### src/rtl/uart_baud_gen.sv
// uart_baud_gen: NCO-based UART baud tick generator for a single clock domain.
// A phase accumulator adds a per-baud increment every enabled cycle. Its carry
// is the oversample tick. A small counter of those ticks produces the mid-bit
// tick, the 1x tick and a 50% duty baud-rate square wave.
// Ports:
//   clk_50m     - system clock
//   rst_n       - asynchronous active-low reset
//   en          - 1 = running; 0 = held idle, increment reloaded from baud_sel
//   baud_sel    - 0..7 = 9600,19200,38400,57600,115200,230400,460800,921600
//   rx_restart  - 1-cycle pulse on RX start-bit edge, realigns phase
//   os_tick     - 1-cycle pulse at BAUD*OVERSAMPLE
//   rx_mid_tick - 1-cycle pulse at mid-bit
//   tx_tick     - 1-cycle pulse at BAUD
//   baud_clk    - square wave at BAUD, 0 when idle
module uart_baud_gen #(
    parameter int unsigned CLK_FREQ   = 50_000_000,
    parameter int unsigned OVERSAMPLE = 16,
    parameter int unsigned ACC_W      = 24
) (
    input  logic       clk_50m,
    input  logic       rst_n,
    input  logic       en,
    input  logic [2:0] baud_sel,
    input  logic       rx_restart,
    output logic       os_tick,
    output logic       rx_mid_tick,
    output logic       tx_tick,
    output logic       baud_clk
);

    localparam int unsigned OS_W   = $clog2(OVERSAMPLE);
    localparam int unsigned N_BAUD = 8;

    // Supported baud rates, indexed by baud_sel.
    function automatic longint unsigned baud_rate(input int unsigned idx);
        case (idx)
            0:       return 64'd9600;
            1:       return 64'd19200;
            2:       return 64'd38400;
            3:       return 64'd57600;
            4:       return 64'd115200;
            5:       return 64'd230400;
            6:       return 64'd460800;
            default: return 64'd921600;
        endcase
    endfunction

    // Rounded phase increment for one baud rate.
    function automatic logic [ACC_W-1:0] calc_inc(input int unsigned idx);
        longint unsigned num;
        num = baud_rate(idx) * 64'(OVERSAMPLE) * (64'd1 << ACC_W) + 64'(CLK_FREQ / 2);
        return ACC_W'(num / 64'(CLK_FREQ));
    endfunction

    localparam logic [ACC_W-1:0] INC_TAB [N_BAUD] = '{
        calc_inc(0), calc_inc(1), calc_inc(2), calc_inc(3),
        calc_inc(4), calc_inc(5), calc_inc(6), calc_inc(7)
    };

    // Reject parameter sets the generator cannot honour.
    generate
        if (OVERSAMPLE < 4 || OVERSAMPLE > 64 || (OVERSAMPLE & (OVERSAMPLE - 1)) != 0) begin : g_bad_os
            $error("uart_baud_gen: OVERSAMPLE must be a power of 2 in 4..64");
        end
        if (ACC_W < 16 || ACC_W > 32) begin : g_bad_acc
            $error("uart_baud_gen: ACC_W must be in 16..32");
        end
        for (genvar gi = 0; gi < N_BAUD; gi++) begin : g_chk_baud
            if (baud_rate(gi) * 64'(OVERSAMPLE) >= 64'(CLK_FREQ)) begin : g_bad_rate
                $error("uart_baud_gen: BAUD*OVERSAMPLE must be below CLK_FREQ");
            end
        end
    endgenerate

    logic [ACC_W-1:0] r_acc;
    logic [ACC_W-1:0] r_inc;
    logic [OS_W-1:0]  r_os_cnt;

    logic [ACC_W:0]   w_sum;
    logic             w_carry;
    logic             w_os_wrap;
    logic             w_os_mid;
    logic [OS_W-1:0]  w_os_cnt_next;
    logic             w_baud_clk_next;

    // Accumulator add; the extra MSB is the oversample carry.
    assign w_sum     = {1'b0, r_acc} + {1'b0, r_inc};
    assign w_carry   = w_sum[ACC_W];
    assign w_os_wrap = (r_os_cnt == OS_W'(OVERSAMPLE - 1));
    assign w_os_mid  = (r_os_cnt == OS_W'(OVERSAMPLE / 2 - 1));

    // Next oversample count; idle and restart both force phase zero.
    always_comb begin
        w_os_cnt_next = r_os_cnt;
        if (!en || rx_restart) begin
            w_os_cnt_next = '0;
        end else if (w_carry) begin
            w_os_cnt_next = w_os_wrap ? '0 : r_os_cnt + OS_W'(1);
        end
    end

    // Square wave is high for the upper half of the oversample count.
    assign w_baud_clk_next = en & (w_os_cnt_next >= OS_W'(OVERSAMPLE / 2));

    // Phase accumulator, oversample counter, increment register and ticks.
    always_ff @(posedge clk_50m or negedge rst_n) begin
        if (!rst_n) begin
            r_acc       <= '0;
            r_os_cnt    <= '0;
            r_inc       <= INC_TAB[4];
            os_tick     <= 1'b0;
            rx_mid_tick <= 1'b0;
            tx_tick     <= 1'b0;
            baud_clk    <= 1'b0;
        end else begin
            r_os_cnt <= w_os_cnt_next;
            baud_clk <= w_baud_clk_next;
            if (!en) begin
                // Idle: the increment tracks baud_sel so it is ready when en rises.
                r_acc       <= '0;
                r_inc       <= INC_TAB[baud_sel];
                os_tick     <= 1'b0;
                rx_mid_tick <= 1'b0;
                tx_tick     <= 1'b0;
            end else if (rx_restart) begin
                // Restart wins over a coincident carry; that tick is dropped.
                r_acc       <= '0;
                os_tick     <= 1'b0;
                rx_mid_tick <= 1'b0;
                tx_tick     <= 1'b0;
            end else begin
                r_acc       <= w_sum[ACC_W-1:0];
                os_tick     <= w_carry;
                rx_mid_tick <= w_carry & w_os_mid;
                tx_tick     <= w_carry & w_os_wrap;
            end
        end
    end

endmodule

### config.mk
export PLATFORM = ihp-sg13g2
export DESIGN_NAME = uart_baud_gen
export DESIGN_NICKNAME = d
export VERILOG_FILES = /design/src/rtl/uart_baud_gen.sv
export SDC_FILE = /design/constraint.sdc
export NUM_CORES = 1
export LEC_CHECK = 0
export BUFFER_PORTS_ARGS = -buffer_cell sg13g2_buf_2
export CORE_AREA = 20 20 147 119
export CTS_CLUSTER_SIZE = 6
export DETAILED_ROUTE_END_ITERATION = 12
export DIE_AREA = 0 0 167 139
export GPL_TIMING_DRIVEN = 0
export PLACE_DENSITY = 0.68
export SYNTH_ARGS = -nofsm -noshare
export SYNTH_HDL_FRONTEND = slang
export SYNTH_SLANG_ARGS = --single-unit
### constraint.sdc
create_clock -name clk_50m -period 2.15 [get_ports clk_50m]
set_input_delay 0.1075 -clock clk_50m [delete_from_list [all_inputs] [get_ports clk_50m]]
set_output_delay 0.1075 -clock clk_50m [all_outputs]
set_load 0.005 [all_outputs]
### ihp-sg13g2_excerpts/config.mk
# Some lines of ihp-sg13g2/config.mk
# The design's config.mk overrides what is set with ?=.
export DONT_USE_CELLS += \
sg13g2_lgcp_1 \
sg13g2_sighold \
sg13g2_slgcp_1 \
sg13g2_dfrbp_2
export IO_PLACER_V ?= Metal2
export IO_PLACER_H ?= Metal3
export CORE_MARGIN ?= 17.5
export PLACE_DENSITY ?= 0.65
export MIN_ROUTING_LAYER    ?= Metal2
export MAX_ROUTING_LAYER    ?= Metal5
### ihp-sg13g2_excerpts/tech.lef
# Some lines of ihp-sg13g2/lef/sg13g2_tech.lef
LAYER Metal1
  TYPE ROUTING ;
  DIRECTION HORIZONTAL ;
  PITCH 0.42 ;
  WIDTH 0.16 ;
END Metal1
LAYER Metal2
  TYPE ROUTING ;
  DIRECTION VERTICAL ;
  PITCH 0.48 ;
  WIDTH 0.20 ;
END Metal2
LAYER Metal3
  TYPE ROUTING ;
  DIRECTION HORIZONTAL ;
  PITCH 0.42 ;
  WIDTH 0.20 ;
END Metal3
LAYER Metal4
  TYPE ROUTING ;
  DIRECTION VERTICAL ;
  PITCH 0.48 ;
  WIDTH 0.20 ;
END Metal4
LAYER Metal5
  TYPE ROUTING ;
  DIRECTION HORIZONTAL ;
  PITCH 0.42 ;
  WIDTH 0.20 ;
END Metal5
# Some lines of ihp-sg13g2/lef/sg13g2_stdcell.lef
SITE CoreSite
  CLASS CORE ;
  SIZE 0.48 BY 3.78 ;
END CoreSite
### ihp-sg13g2_excerpts/setRC.tcl
# Some lines of ihp-sg13g2/setRC.tcl
# kohm/um and pF/um, for estimates until the routed wires are extracted.
set_layer_rc -layer Metal2 -resistance 2.53519E-03 -capacitance 1.69121E-04
set_layer_rc -layer Metal3 -resistance 1.54329E-03 -capacitance 1.82832E-04
set_layer_rc -layer Metal4 -resistance 6.31424E-04 -capacitance 1.66454E-04
set_layer_rc -layer Metal5 -resistance 6.84051E-04 -capacitance 8.57431E-05
set_wire_rc -signal -resistance 2.07259E-03 -capacitance 1.73072E-04
set_wire_rc -clock -resistance 2.48603E-03 -capacitance 1.44812E-04
### ihp-sg13g2_excerpts/cells.lib
/* Parts of the Liberty data used for synthesis and timing (excerpt, values as in the source). It
   holds, for a selection of cell families, the type with the most instances after synthesis of run
   1. It also covers part of the worst setup path after layout of run 1. Delay tables are given for
   some arcs of that path. The other tables are samples, cut to their first index points. Everything
   else is left out. */
/* ihp-sg13g2/lib/sg13g2_stdcell_typ_1p20V_25C.lib */
library (sg13g2_stdcell_typ_1p20V_25C) {
  delay_model : table_lookup;
  capacitive_load_unit (1,pf);
  leakage_power_unit : "1pW";
  time_unit : "1ns";
  voltage_unit : "1V";
  nom_temperature : 25;
  nom_voltage : 1.2;
  operating_conditions (sg13g2_stdcell_typ_1p20V_25C) {
    process : 1;
    temperature : 25;
    voltage : 1.2;
  }
  power_lut_template (POWER_7x7ds1) {
    variable_1 : input_transition_time;
    variable_2 : total_output_net_capacitance;
  }
  lu_table_template (TIMING_DELAY_7x7ds1) {
    variable_1 : input_net_transition;
    variable_2 : total_output_net_capacitance;
  }
  power_lut_template (passive_POWER_7x1ds1) {
    variable_1 : input_transition_time;
  }
  cell (sg13g2_buf_8) {
    area : 23.5872;
    pin (X) {
      direction : "output";
      function : "A";
      timing () {
        related_pin : "A";
        timing_sense : positive_unate;
        timing_type : combinational;
        cell_rise (TIMING_DELAY_7x7ds1) {
          index_1 ("0.0186, 0.0966, 0.174, 0.3294, 0.6408, 1.263, 2.5074");
          index_2 ("0.001, 0.1872, 0.312, 0.5184, 0.864, 1.44, 2.4");
          values ( \
            "0.0558704, 0.128711, 0.172578, 0.244419, 0.365035, 0.565099, 0.898737", \
            "0.0936785, 0.167695, 0.211413, 0.283443, 0.403843, 0.604508, 0.938082", \
            "0.118276, 0.194256, 0.23788, 0.309986, 0.430223, 0.630608, 0.964049", \
            "0.153844, 0.234287, 0.277558, 0.348997, 0.468887, 0.668695, 1.00243", \
            "0.202884, 0.292883, 0.335451, 0.406911, 0.526009, 0.725633, 1.05896", \
            "0.269509, 0.377137, 0.419155, 0.489546, 0.608051, 0.806617, 1.13888", \
            "0.359444, 0.487487, 0.536873, 0.606497, 0.725066, 0.923544, 1.25452" \
          );
        }
      }
    }
    pin (A) {
      direction : "input";
      capacitance : 0.00856578;
      rise_capacitance : 0.00870885;
      fall_capacitance : 0.00842272;
    }
  }
  cell (sg13g2_dfrbpq_1) {
    area : 48.9888;
    cell_leakage_power : 510.516;
    pin (Q) {
      direction : "output";
      function : "IQ";
    }
    pin (CLK) {
      direction : "input";
      capacitance : 0.00276968;
      rise_capacitance : 0.00296935;
      fall_capacitance : 0.00253673;
      internal_power () {
        rise_power (passive_POWER_7x1ds1) {
          index_1 ("0.0186, 0.0966, 0.174");
          values ( \
            "0.0110468, 0.0106605, 0.0106869" \
          );
        }
      }
    }
    pin (D) {
      direction : "input";
      capacitance : 0.00141962;
      rise_capacitance : 0.00140953;
      fall_capacitance : 0.00142972;
    }
    pin (RESET_B) {
      direction : "input";
      capacitance : 0.00508666;
      rise_capacitance : 0.00509659;
      fall_capacitance : 0.00507838;
    }
    ff (IQ,IQN) {
      clear : "RESET_B'";
      clocked_on : "CLK";
      next_state : "D";
    }
  }
  cell (sg13g2_nand2_1) {
    area : 7.2576;
    cell_leakage_power : 81.2456;
    pin (Y) {
      direction : "output";
      function : "!(A*B)";
    }
    pin (A) {
      direction : "input";
      capacitance : 0.00288593;
      rise_capacitance : 0.00292764;
      fall_capacitance : 0.00284422;
    }
    pin (B) {
      direction : "input";
      capacitance : 0.00297812;
      rise_capacitance : 0.00309603;
      fall_capacitance : 0.0028602;
    }
  }
  cell (sg13g2_nand3_1) {
    area : 9.072;
    pin (Y) {
      direction : "output";
      function : "!(A*B*C)";
      timing () {
        related_pin : "A";
        timing_sense : negative_unate;
        timing_type : combinational;
        cell_rise (TIMING_DELAY_7x7ds1) {
          index_1 ("0.0186, 0.0966, 0.174, 0.3294, 0.6408, 1.263, 2.5074");
          index_2 ("0.001, 0.0234, 0.039, 0.0648, 0.108, 0.18, 0.3");
          values ( \
            "0.0256186, 0.0893872, 0.132626, 0.204086, 0.323584, 0.523091, 0.854981", \
            "0.0492942, 0.132368, 0.176997, 0.248766, 0.368561, 0.568178, 0.900278", \
            "0.0610425, 0.166523, 0.216295, 0.290763, 0.410918, 0.610094, 0.942383", \
            "0.0764684, 0.219743, 0.282208, 0.3685, 0.496372, 0.6983, 1.03041", \
            "0.093772, 0.296743, 0.380926, 0.493789, 0.64748, 0.868578, 1.20932", \
            "0.109851, 0.394886, 0.516224, 0.669968, 0.874703, 1.14801, 1.53438", \
            "0.116703, 0.512206, 0.685813, 0.909425, 1.19502, 1.56868, 2.06045" \
          );
        }
      }
    }
    pin (A) {
      direction : "input";
      capacitance : 0.00287977;
      rise_capacitance : 0.00291574;
      fall_capacitance : 0.0028438;
    }
    pin (B) {
      direction : "input";
      capacitance : 0.00300949;
      rise_capacitance : 0.00311491;
      fall_capacitance : 0.00290407;
    }
    pin (C) {
      direction : "input";
      capacitance : 0.00297917;
      rise_capacitance : 0.00310025;
      fall_capacitance : 0.00285809;
    }
  }
  cell (sg13g2_nor2_1) {
    area : 7.2576;
    cell_leakage_power : 82.9235;
    pin (Y) {
      direction : "output";
      function : "!(A+B)";
      internal_power () {
        related_pin : "B";
        rise_power (POWER_7x7ds1) {
          index_1 ("0.0186, 0.0966, 0.174");
          index_2 ("0.001, 0.0234, 0.039");
          values ( \
            "0.00214703, 0.00254861, 0.00255102", \
            "0.00206685, 0.00230515, 0.00233929", \
            "0.00221496, 0.00228389, 0.00230219" \
          );
        }
      }
    }
    pin (A) {
      direction : "input";
      capacitance : 0.00304068;
      rise_capacitance : 0.00301218;
      fall_capacitance : 0.00306918;
    }
    pin (B) {
      direction : "input";
      capacitance : 0.00291906;
      rise_capacitance : 0.00299277;
      fall_capacitance : 0.00284534;
    }
  }
  cell (sg13g2_o21ai_1) {
    area : 9.072;
    cell_leakage_power : 126.64;
    pin (Y) {
      direction : "output";
      function : "!((A1+A2)*B1)";
    }
    pin (A1) {
      direction : "input";
      capacitance : 0.00337155;
      rise_capacitance : 0.00346418;
      fall_capacitance : 0.00327892;
    }
    pin (A2) {
      direction : "input";
      capacitance : 0.0033406;
      rise_capacitance : 0.00352754;
      fall_capacitance : 0.00315366;
    }
    pin (B1) {
      direction : "input";
      capacitance : 0.00320963;
      rise_capacitance : 0.00329962;
      fall_capacitance : 0.00311964;
    }
  }
}
# Use of the excerpt's cells after synthesis of run 1
[synth_cells_by_type] lib_cell="dfrbpq_1" count=54 total_area_um2=2645.4
[synth_cells_by_type] lib_cell="nor2_1" count=44 total_area_um2=319.3
[synth_cells_by_type] lib_cell="o21ai_1" count=32 total_area_um2=290.3
[synth_cells_by_type] lib_cell="nand2_1" count=31 total_area_um2=225.0
[synth_cells_by_type] lib_cell="nand3_1" count=12 total_area_um2=108.9
[synth_cells_by_type] lib_cell="buf_8" count=1 total_area_um2=23.6
[synth_cells_by_type] lib_cell="types not in the excerpt (28)" count=213 total_area_um2=2307.8
[synth_cells_by_type] lib_cell="total" count=387 total_area_um2=5920.2

# Cell delays on the worst setup path of the routed design of run 1
# Loads are pin plus wire capacitance. Wire resistance can move a delay away from a plain table lookup.
[layout_path_start] path_kind="flip-flop to flip-flop" launch_clock_arrival_ns=0.2361
[layout_arcs] lib_cell="dfrbpq_1" arc="CLK -> Q" edges="rise -> rise" input_wire_delay_ns=0.0000 in_slew_ns=0.0481 load_cap_pF=0.0225 cell_delay_ns=0.2331
[layout_arcs] lib_cell="nand2b_1" arc="A_N -> Y" edges="rise -> rise" input_wire_delay_ns=0.0003 in_slew_ns=0.0982 load_cap_pF=0.0089 cell_delay_ns=0.1093
[layout_arcs] lib_cell="nand3_1" arc="C -> Y" edges="rise -> fall" input_wire_delay_ns=0.0000 in_slew_ns=0.0552 load_cap_pF=0.0089 cell_delay_ns=0.1178
[layout_arcs] lib_cell="a221oi_1" arc="A1 -> Y" edges="fall -> rise" input_wire_delay_ns=0.0001 in_slew_ns=0.0978 load_cap_pF=0.0191 cell_delay_ns=0.2992
[layout_arcs] lib_cell="a21o_1" arc="B1 -> X" edges="rise -> rise" input_wire_delay_ns=0.0004 in_slew_ns=0.2943 load_cap_pF=0.0070 cell_delay_ns=0.1510
[layout_arcs] lib_cell="nand4_1" arc="A -> Y" edges="rise -> fall" input_wire_delay_ns=0.0001 in_slew_ns=0.0498 load_cap_pF=0.0288 cell_delay_ns=0.2914
[layout_arcs] lib_cell="nand3_1" arc="A -> Y" edges="fall -> rise" input_wire_delay_ns=0.0007 in_slew_ns=0.3369 load_cap_pF=0.0075 cell_delay_ns=0.1190
[layout_arcs] lib_cell="a21o_1" arc="A1 -> X" edges="rise -> rise" input_wire_delay_ns=0.0001 in_slew_ns=0.0978 load_cap_pF=0.0106 cell_delay_ns=0.1472
[layout_arcs] lib_cell="buf_8" arc="A -> X" edges="rise -> rise" input_wire_delay_ns=0.0001 in_slew_ns=0.0566 load_cap_pF=0.0412 cell_delay_ns=0.0899
[layout_arcs] lib_cell="a21oi_2" arc="A2 -> Y" edges="rise -> fall" input_wire_delay_ns=0.0007 in_slew_ns=0.0342 load_cap_pF=0.0122 cell_delay_ns=0.0705
[layout_arcs] lib_cell="mux2_1" arc="S -> X" edges="fall -> rise" input_wire_delay_ns=0.0001 in_slew_ns=0.0648 load_cap_pF=0.0024 cell_delay_ns=0.1395
[layout_path_end] arrival_time_ns=2.0066 required_ns=2.2717 path_slack_ns=0.2651

==> results of run 1 <==
[through the flow]
stage          hold slack, ns  instances  instance area, um2  setup slack (ns)  util (%)
6_report                0.122        426                6280             0.265      52.5
5_1_grt                0.0981        426                6280             0.127      52.5
3_3_place_gp            0.296        396                6000             0.302      50.1
4_1_cts                 0.101        426                6280             0.268      52.5
2_1_floorplan           0.205        387                5920             0.627         -
3_5_place_dp            0.302        415                6140             0.299      51.3
[sequential cells by signal, indices dropped and copies added (netlist names)]
signal / count
tx_tick: 1
baud_clk: 1
rx_mid_tick: 1
r_acc: 24
r_inc: 23
os_tick: 1
r_os_cnt: 3
[Yosys cell counts, drive strengths merged]
library cell   n  area (um2)
a21o           9         114
a22oi          4        43.4
nor2b         19         180
dfrbpq        54        2650
mux2           8         149
nand3         12         109
nor2          45         330
nand4          8        87.1
or2            6        54.4
nand2b        16         145
nand2         32         236
o21ai         32         290
nor4           1        10.9
inv           21         114
a21oi         30         283
a221oi        12         174
or3            1        12.7
xnor2         28         406
and2           8        72.6
nor3          11        99.8
xor2          11         160
or4            3        45.4
and3           1        12.7
buf           13         120
nand3b         2        25.4
[tightest hold or removal path, stage by stage]
cell and delay [ns]:
buf_2 0.07, nand2_1 0.08, a22oi_1 0.07
[area by class of cell]
class / instances / area [um2]
clock buffers: 9 / 131
repair buffers: 28 / 220
fillers: 691 / 5690
flip-flops and latches: 54 / 2650
inverters: 21 / 114
clock inverters: 2 / 10.9
plain buffers: 13 / 120
multi-input cells: 299 / 3040
[path summary, 6_finish.rpt]
path | slack (ns) | startpoint | end | cells past startpoint
setup reg to reg | 0.27 | r_inc[1]$_DFFE_PN1N_ | baud_clk$_DFF_PN0_ | 10
hold reg to reg | 0.31 | r_inc[6]$_DFFE_PN1N_ | r_inc[6]$_DFFE_PN1N_ | 2
hold / removal | 0.12 | baud_sel[1] | r_inc[12]$_DFFE_PN0N_ | 3
min in group asynchronous | 0.21 | rst_n | r_acc[9]$_DFF_PN0_ | 2
max in group asynchronous | 1.34 | rst_n | r_inc[18]$_DFFE_PN0N_ | 4
setup / recovery | 0.27 | r_inc[1]$_DFFE_PN1N_ | baud_clk$_DFF_PN0_ | 10
[cells in the final DEF (no fill, tap or decap), types with 6 or more instances in the layout]
cell type,count
o21ai_1,32
nor2b_1,17
nor3_1,11
inv_1,23
buf_2,10
buf_4,10
buf_1,29
and2_1,8
a21oi_1,28
nand3_1,12
or2_1,6
nand2_1,31
nand2b_1,16
nand4_1,8
a221oi_1,12
a21o_1,9
mux2_1,6
xnor2_1,28
xor2_1,11
dfrbpq_1,54
nor2_1,44
[layer usage]
| layer | global-route usage (%) | vias to the layer above |
|---|---|---|
| Metal1 | - | 1449 |
| Metal2 | 12.9 | 1227 |
| Metal3 | 11.4 | 16 |
| Metal4 | 0 | 0 |
| Metal5 | 0 | - |
[power by group through the flow]
stage,registers [uW],logic (uW),clock network (uW)
3_5_place_dp,1540,425,0
6_report,1520,429,378
4_1_cts,1530,427,391
2_1_floorplan,1520,336,0
5_1_grt,1530,475,426
3_3_place_gp,1540,406,0
[cells by family after synthesis]
group | count (synthesis) | share of synthesized area [%]
AO/OA/AOI/OAI | 87 | 15.3
multiplexers | 8 | 2.51
XOR/XNOR | 39 | 9.56
buffers and inverters | 34 | 3.95
flip-flops | 54 | 44.7
AND/OR/NAND/NOR | 165 | 24.0
==> qor.yml, run 1 <==
ys_seq_area_share_pct: 44.7
taps: 0
required_ns: 2.27
grt_pass1_wl_um: 16200
hold_buffers: 0
syn-cell-area_mm2: 0.00592
grt_usage_pct: 6.04
post_drt_wl_per_cell_um: 23.9
die_w_um: 167
setup_violations: 0
criticalPathCategory: "flop to flop"
die_area_mm2: 0.0232
hold_viol_final: 0
wl_um: 10200
seq_power_share_pct: 65.4
ys_ff_latch: 54
cts_tree: "built"
power.net_switching_uw: 524
crit_slowest_cell: "a221oi_1"
h-tree-depth: 3
tns_ns: 0
worstPathMaxFanout: 7
end_kind: "flop"
clk_latency_ns: 0.24
metal4WireLength_um: 64
p_sw_share_pct: 22.5
via_per_inst: 6.32
syn2layout_area_growth_pct: 6.10
diodes: 0
clock-root-buffer: "buf_4"
die_height_um: 139
power.density_mw_per_mm2: 371
synth.net_count: 394
drv_fanout: 0
crit_buf_inv: 1
dp_hpwl_um: 7930
comb_power_share_pct: 18.4
dr_total_vias: 2692
status: "complete, no violations"
antenna_left: 0
cts.repair.resized: 0
avgSynthCellArea_um2: 15.3
drc: 0
start_util_pct: 49.4
synth_warnings: 1
fin_nets: 433
core_area_mm2: 0.0120
drive_gt1_share_pct: 7.04
p_clk_share_pct: 16.2
crit_path_start_kind: "flop"
relSlewSlack_pct: 86.6
grt_max_degree: 9
clock_path_buffers: 2
wl_metal2_um: 4920
cp_top_family: "compound AO/OA/AOI/OAI gates"
row_count: 25
port-buffer-count: 9
power.leakage_uw: 0.383
syn_inst: 387
worstPathArrival_ns: 2.01
cts_made_buffers: 9
peakVddDrop_mv: 5.15
worstMarginPinSlew_ns: 0.337
post-route-period-util_pct: 87.7
finalPower_uw: 2330
grt_pass1_vias: 2778
path_cells: "nand2b_1, nand3_1, a221oi_1, a21o_1, nand4_1, nand3_1, a21o_1, buf_8, a21oi_2, mux2_1"
cts_setup_buffers: 0
antenna_found_initial: 0
drt_iter0_drc: 68
drv_cap: 0
timing.fmax_mhz: 531
rsz0062_at_grt: "false"
maxSlewViolCount: 0
overflow: 0
min_period_ns: 1.88
first_pass_iters: 4
max_stage_delay_ns: 0.30
ys_types: 34
p_int_uw: 1810
ios: 11
min_path_type: "primary input to flop"
top_layer: "Metal4"
clock_sinks: 54
clock_skew_ns: 0.00785
gp_congestion: 0.478
clk_pin_slew_ns: 0.05
wl_metal3_um: 5180
Note: power is estimated with default switching activity, not from simulation.
==> run 2, diff against run 1 <==
- CORE_AREA: 20 20 147 119 -> 18 18 141 120
- DIE_AREA: 0 0 167 139 -> 0 0 159 138
==> run 2 against run 1 <==
  * Sequential share of layout area barely moved
  * Die area fell by 5.5%
  * Non-clock buffer count rose by 1
  * Critical path type unchanged
  * Critical endpoint unchanged
  * Largest power group unchanged
  * Highest routed layer unchanged
==> qor.yml, run 2 (synthesis gave the netlist of run 1 again) <==
status: "complete, no violations"
finalPower_uw: 2330
post_drt_wl_per_cell_um: 23.5
antenna_left: 0
clk_pin_slew_ns: 0.05
wl_metal2_um: 5160
start_util_pct: 49.2
drc: 0
grt_pass1_wl_um: 16200
first_pass_iters: 5
peakVddDrop_mv: 3.97
cts.repair.resized: 0
core_area_mm2: 0.0120
die_w_um: 159
wl_um: 10000
layout.cells.non_filler: 427
top_layer: "Metal4"
clk_latency_ns: 0.24
metal4WireLength_um: 248
reg2reg_slack_ns: 0.24
worstMarginPinSlew_ns: 0.355
place_inst: 416
end_kind: "flop"
maxSlewViolCount: 0
drv_cap: 0
taps: 0
reg_top3: "r_acc x24, r_inc x23, r_os_cnt x3"
rsz0062_at_grt: "false"
clock_skew_ns: 0.00781
grt_max_degree: 9
setup_violations: 0
worstPathArrival_ns: 2.03
required_ns: 2.27
largest_register_ffs: 24
drt_iter0_drc: 146
criticalPathCategory: "flop to flop"
port-buffer-count: 9
diodes: 0
antenna_found_initial: 0
h-tree-depth: 3
final_cell_mix: "dfrbpq_1 (54), nor2_1 (44), o21ai_1 (32), nand2_1 (31), buf_1 (30)"
die_area_mm2: 0.0219
grt_pass1_vias: 2751
ios: 11
row_count: 26
grt_usage_pct: 6.34
fin_nets: 434
gp_congestion: 0.451
clock_sinks: 54
overflow: 0
clock-root-buffer: "buf_4"
power.density_mw_per_mm2: 370
clock_path_buffers: 2
cts_setup_buffers: 0
cts_tree: "built"
power.leakage_uw: 0.381
worstPathMaxFanout: 7
hold_buffers: 0
via_per_inst: 6.31
cts_made_buffers: 9
min_period_ns: 1.91
die_height_um: 138
crit_path_start_kind: "flop"
hold_viol_final: 0
drv_fanout: 0
tns_ns: 0
drive_gt1_share_pct: 7.03
wl_metal3_um: 4640
utilization_pct: 52.3
layout_commonest_cell: "dfrbpq_1"
min_path_type: "primary input to flop"
syn2layout_area_growth_pct: 6.22
dp_hpwl_um: 7800
timing.fmax_mhz: 523
relSlewSlack_pct: 85.8
dr_total_vias: 2694
post-route-period-util_pct: 88.9
largest-register: "r_acc"
==> run 2: cell types whose count changed in the layout (fill, tap and decap cells not counted) <==
cell and delta:
buf_1 +1
==> run 2: metrics by stage <==
stage	hold WS [ns]	area (um2)	setup WS [ns]
6_report	0.120	6290	0.239
5_1_grt	0.109	6290	0.0216
4_1_cts	0.112	6290	0.238
3_5_place_dp	0.307	6150	0.254
3_3_place_gp	0.299	6000	0.311
2_1_floorplan	0.205	5920	0.627
==> run 2: area by class of cell <==
class,count,area [um2]
Buffer,13,120
Multi-Input combinational cell,299,3040
Inverter,21,114
Clock buffer,9,131
Clock inverter,2,10.9
Fill cell,709,5740
Timing Repair Buffer,29,227
Sequential cell,54,2650
==> run 2: worst paths after layout <==
path | startpoint | endpoint | cells after the start
hold reg to reg | r_acc[0]$_DFF_PN0_ | r_acc[0]$_DFF_PN0_ | 2
setup reg to reg | r_inc[1]$_DFFE_PN1N_ | baud_clk$_DFF_PN0_ | 10
max in group asynchronous | rst_n | r_acc[15]$_DFF_PN0_ | 4
min in group asynchronous | rst_n | r_acc[9]$_DFF_PN0_ | 3
hold / removal | baud_sel[1] | r_inc[12]$_DFFE_PN0N_ | 3
setup / recovery | r_inc[1]$_DFFE_PN1N_ | baud_clk$_DFF_PN0_ | 10
==> run 2: power breakdown <==
part           switching [uW]  internal [uW]  total (uW)
logic                     238            193         431
clock network             216            157         374
registers                67.6           1460        1520
==> run 2: worst max-delay path: stages (launching register included) <==
cell and delay [ns]:
dfrbpq_1 0.22, nor2b_2 0.12, a221oi_1 0.10, a221oi_1 0.30, a21o_1 0.15, nand4_1 0.30
nand3_1 0.14, a21o_1 0.15, buf_8 0.09, a21oi_2 0.08, mux2_1 0.14
==> run 2: metal layers <==
layer / global-route usage [%] / vias to the layer above
Metal2: 15.2 / 1196
Metal4: 0.0826 / 0
Metal3: 10.6 / 53
Metal5: 0 / -
Metal1: - / 1445
==> run 3, diff against run 2 <==
- ABC_AREA: not set -> 1
- CORE_AREA: 18 18 141 120 -> 18 18 135 115
- DIE_AREA: 0 0 159 138 -> 0 0 153 133
- PLACE_DENSITY: 0.68 -> 0.69
==> run 3 against run 2 <==
  * Synthesized cell count down 0.52%
  * Register-to-register slack worse by 0.44 ns
  * Worst setup slack got worse by 0.44 ns
  * Clock skew is essentially flat
  * Critical path type unchanged
  * Sequential power fell by 3%
  * Die area shrank 7.3%
  * Critical endpoint is now r_acc[3]$_DFF_PN0_
  * Utilization rose by 10 points
  * Routed wire length is 20% higher
  * Area after synthesis decreased by 9.5%
  * Largest power group unchanged
  * The flow now finishes with violations (setup timing)
  * Sequential share of layout area decreased by 3.6 points
==> qor.yml, run 3 <==
status: "complete, but fails checks"
violations: "setup timing"
row_count: 25
final_cell_mix: "buf_1 (153), nor2_1 (57), dfrbpq_1 (51), inv_1 (49), nand2_1 (44)"
layout_commonest_cell: "buf_1"
crit_top_cell: "buf_1"
clk_pin_slew_ns: 0.05
reg_top3: "r_acc x24, r_inc x23, r_os_cnt x3"
syn-cell-area_mm2: 0.00536
p_clk_share_pct: 16.6
worstMarginPinSlew_ns: 0.277
worstPathArrival_ns: 2.47
diodes: 0
h-tree-depth: 3
clk_latency_ns: 0.25
drc: 0
post-place-ws_ns: -0.100
via_per_inst: 5.74
min_period_ns: 2.35
post_drt_wl_per_cell_um: 21.4
dp_hpwl_um: 6670
first_pass_iters: 5
finalPower_uw: 2330
timing.final.ws_setup_ns: -0.201
worstPathMaxFanout: 4
power.leakage_uw: 0.301
utilization_pct: 62.6
die_w_um: 153
grt_max_degree: 9
wl_metal3_um: 4760
grt_usage_pct: 7.47
clock_skew_ns: 0.00797
clock_path_buffers: 2
timing.fmax_mhz: 425
fin_nets: 572
criticalPathCategory: "flop to flop"
seq_power_share_pct: 63.4
peakVddDrop_mv: 3.99
p_int_uw: 1800
end_kind: "flop"
clock-root-buffer: "buf_4"
synthTopCellsByArea: "dfrbpq_1 (49%), nand2_1 (8.0%), nor2_1 (7.9%)"
maxSlewViolCount: 0
largest_register_ffs: 24
die_height_um: 133
synthTopCellsByCount: "nand2_1 (59), nor2_1 (58), dfrbpq_1 (54)"
clock_sinks: 54
comb_power_share_pct: 19.9
drive_gt1_share_pct: 13.8
post-route-period-util_pct: 109
drv_cap: 0
gp_congestion: 0.443
core_area_mm2: 0.0110
start_util_pct: 48.6
synth_warnings: 1
ys_types: 26
ys_seq_area_share_pct: 49.4
p_sw_share_pct: 22.6
syn_inst: 385
yosysTopAreaCell: "dfrbpq_1"
grt_pass1_vias: 2922
setup_violations: 14
power.density_mw_per_mm2: 338
ys_ff_latch: 54
synth_most_common_cell: "nand2_1"
drv_fanout: 0
power.net_switching_uw: 525
grt_pass1_wl_um: 17200
synth.net_count: 392
dr_total_vias: 3244
min_path_type: "primary input to flop"
cts_tree: "built"
syn2layout_area_growth_pct: 28.7
drt_iter0_drc: 224
overflow: 0
cts_made_buffers: 9
antenna_left: 0
largest-register: "r_acc"
metal4WireLength_um: 1220
required_ns: 2.27
max_stage_delay_ns: 0.20
wl_um: 12100
crit_slowest_cell: "dfrbpq_2"
wl_metal2_um: 6120
die_area_mm2: 0.0203
port-buffer-count: 10
ios: 11
ys.flop_type: "dfrbpq_1"
relSlewSlack_pct: 89.0
hold_viol_final: 0
rsz0062_at_grt: "true"
crit_path_start_kind: "flop"
antenna_found_initial: 0
taps: 0
synth_top_area_share_pct: 49.4
avgSynthCellArea_um2: 13.9
[run 3: changes by cell type after synthesis, sizes merged, moves of 8 or more]
cell	delta
a221oi	-12
buf	-8
inv	+30
nand2	+44
nand2b	-8
nor2	+14
xnor2	-26
xor2	-8
[run 3: routing by layer]
metal   up-vias  global-route usage, %  share of wire (%)
Metal1     1635                      -                  -
Metal2     1432                   19.2                 51
Metal3      173                   11.3                 39
Metal4        4                  0.506                 10
Metal5        -                      0              0.025
[run 3: worst max-delay path: cells and delay by family, from the launching register on]
kind	cells	cell delay, ns
AO/OA/AOI/OAI	3	0.35
AND/OR/NAND/NOR	3	0.22
flip-flops	1	0.20
buffers and inverters	22	1.48
[run 3: kinds of logic after synthesis]
group / count (synthesis) / share of synthesized area, %
compound gates: 79 / 13.9
flops: 54 / 49.4
simple gates: 190 / 29.0
mux: 1 / 0.339
buf+inv: 56 / 5.99
xor+xnor: 5 / 1.35
[run 3: final cells by class]
| type | count | area, um2 |
|---|---|---|
| flip-flops and latches | 54 | 2650 |
| inverters | 51 | 292 |
| clock inverters | 2 | 10.9 |
| plain buffers | 5 | 36.3 |
| repair buffers | 169 | 1290 |
| clock buffers | 9 | 131 |
| multi-input cells | 275 | 2480 |
| fillers | 555 | 4130 |
[run 3: what timing repair did]
| action | in CTS | in global routing |
|---|---|---|
| setup buffers | 106 | 66 |
| gates resized for setup | 10 | 32 |
| pin swaps | 6 | 12 |
| hold buffers | 0 | 0 |
| endpoints found under the setup margin | 6 | 17 |
[run 3: power groups by stage]
stage / Clock, uW / Sequential, uW / Combinational [uW]
floorplan: 0 / 1480 / 228
global placement: 0 / 1490 / 286
detailed placement: 0 / 1490 / 300
CTS: 391 / 1470 / 372
global route: 431 / 1480 / 519
finish: 388 / 1480 / 464
[run 3: through the flow]
stage	setup TNS, ns	hold WS (ns)	instances	instance area [um2]
floorplan	0	0.189	385	5360
global placement	-0.0204	0.280	395	5450
detailed placement	-0.192	0.284	410	5560
CTS	-0.0100	0.0486	525	6490
global route	-4.14	0.0523	565	6900
finish	-1.17	0.0614	565	6900
[run 3: final timing paths]
check / from / end / slack, ns / depth (start not counted)
max reg2reg: r_inc[0]$_DFFE_PN1N_ / r_acc[3]$_DFF_PN0_ / -0.20 / 28
min: baud_sel[1] / r_inc[10]$_DFFE_PN1N_ / 0.06 / 2
min in group asynchronous: rst_n / rx_mid_tick$_DFF_PN0_ / 0.19 / 2
min reg2reg: r_inc[16]$_DFFE_PN1N_ / r_inc[16]$_DFFE_PN1N_ / 0.29 / 2
max: r_inc[0]$_DFFE_PN1N_ / r_acc[3]$_DFF_PN0_ / -0.20 / 28
max in group asynchronous: rst_n / r_inc[14]$_DFFE_PN1N_ / 1.38 / 4
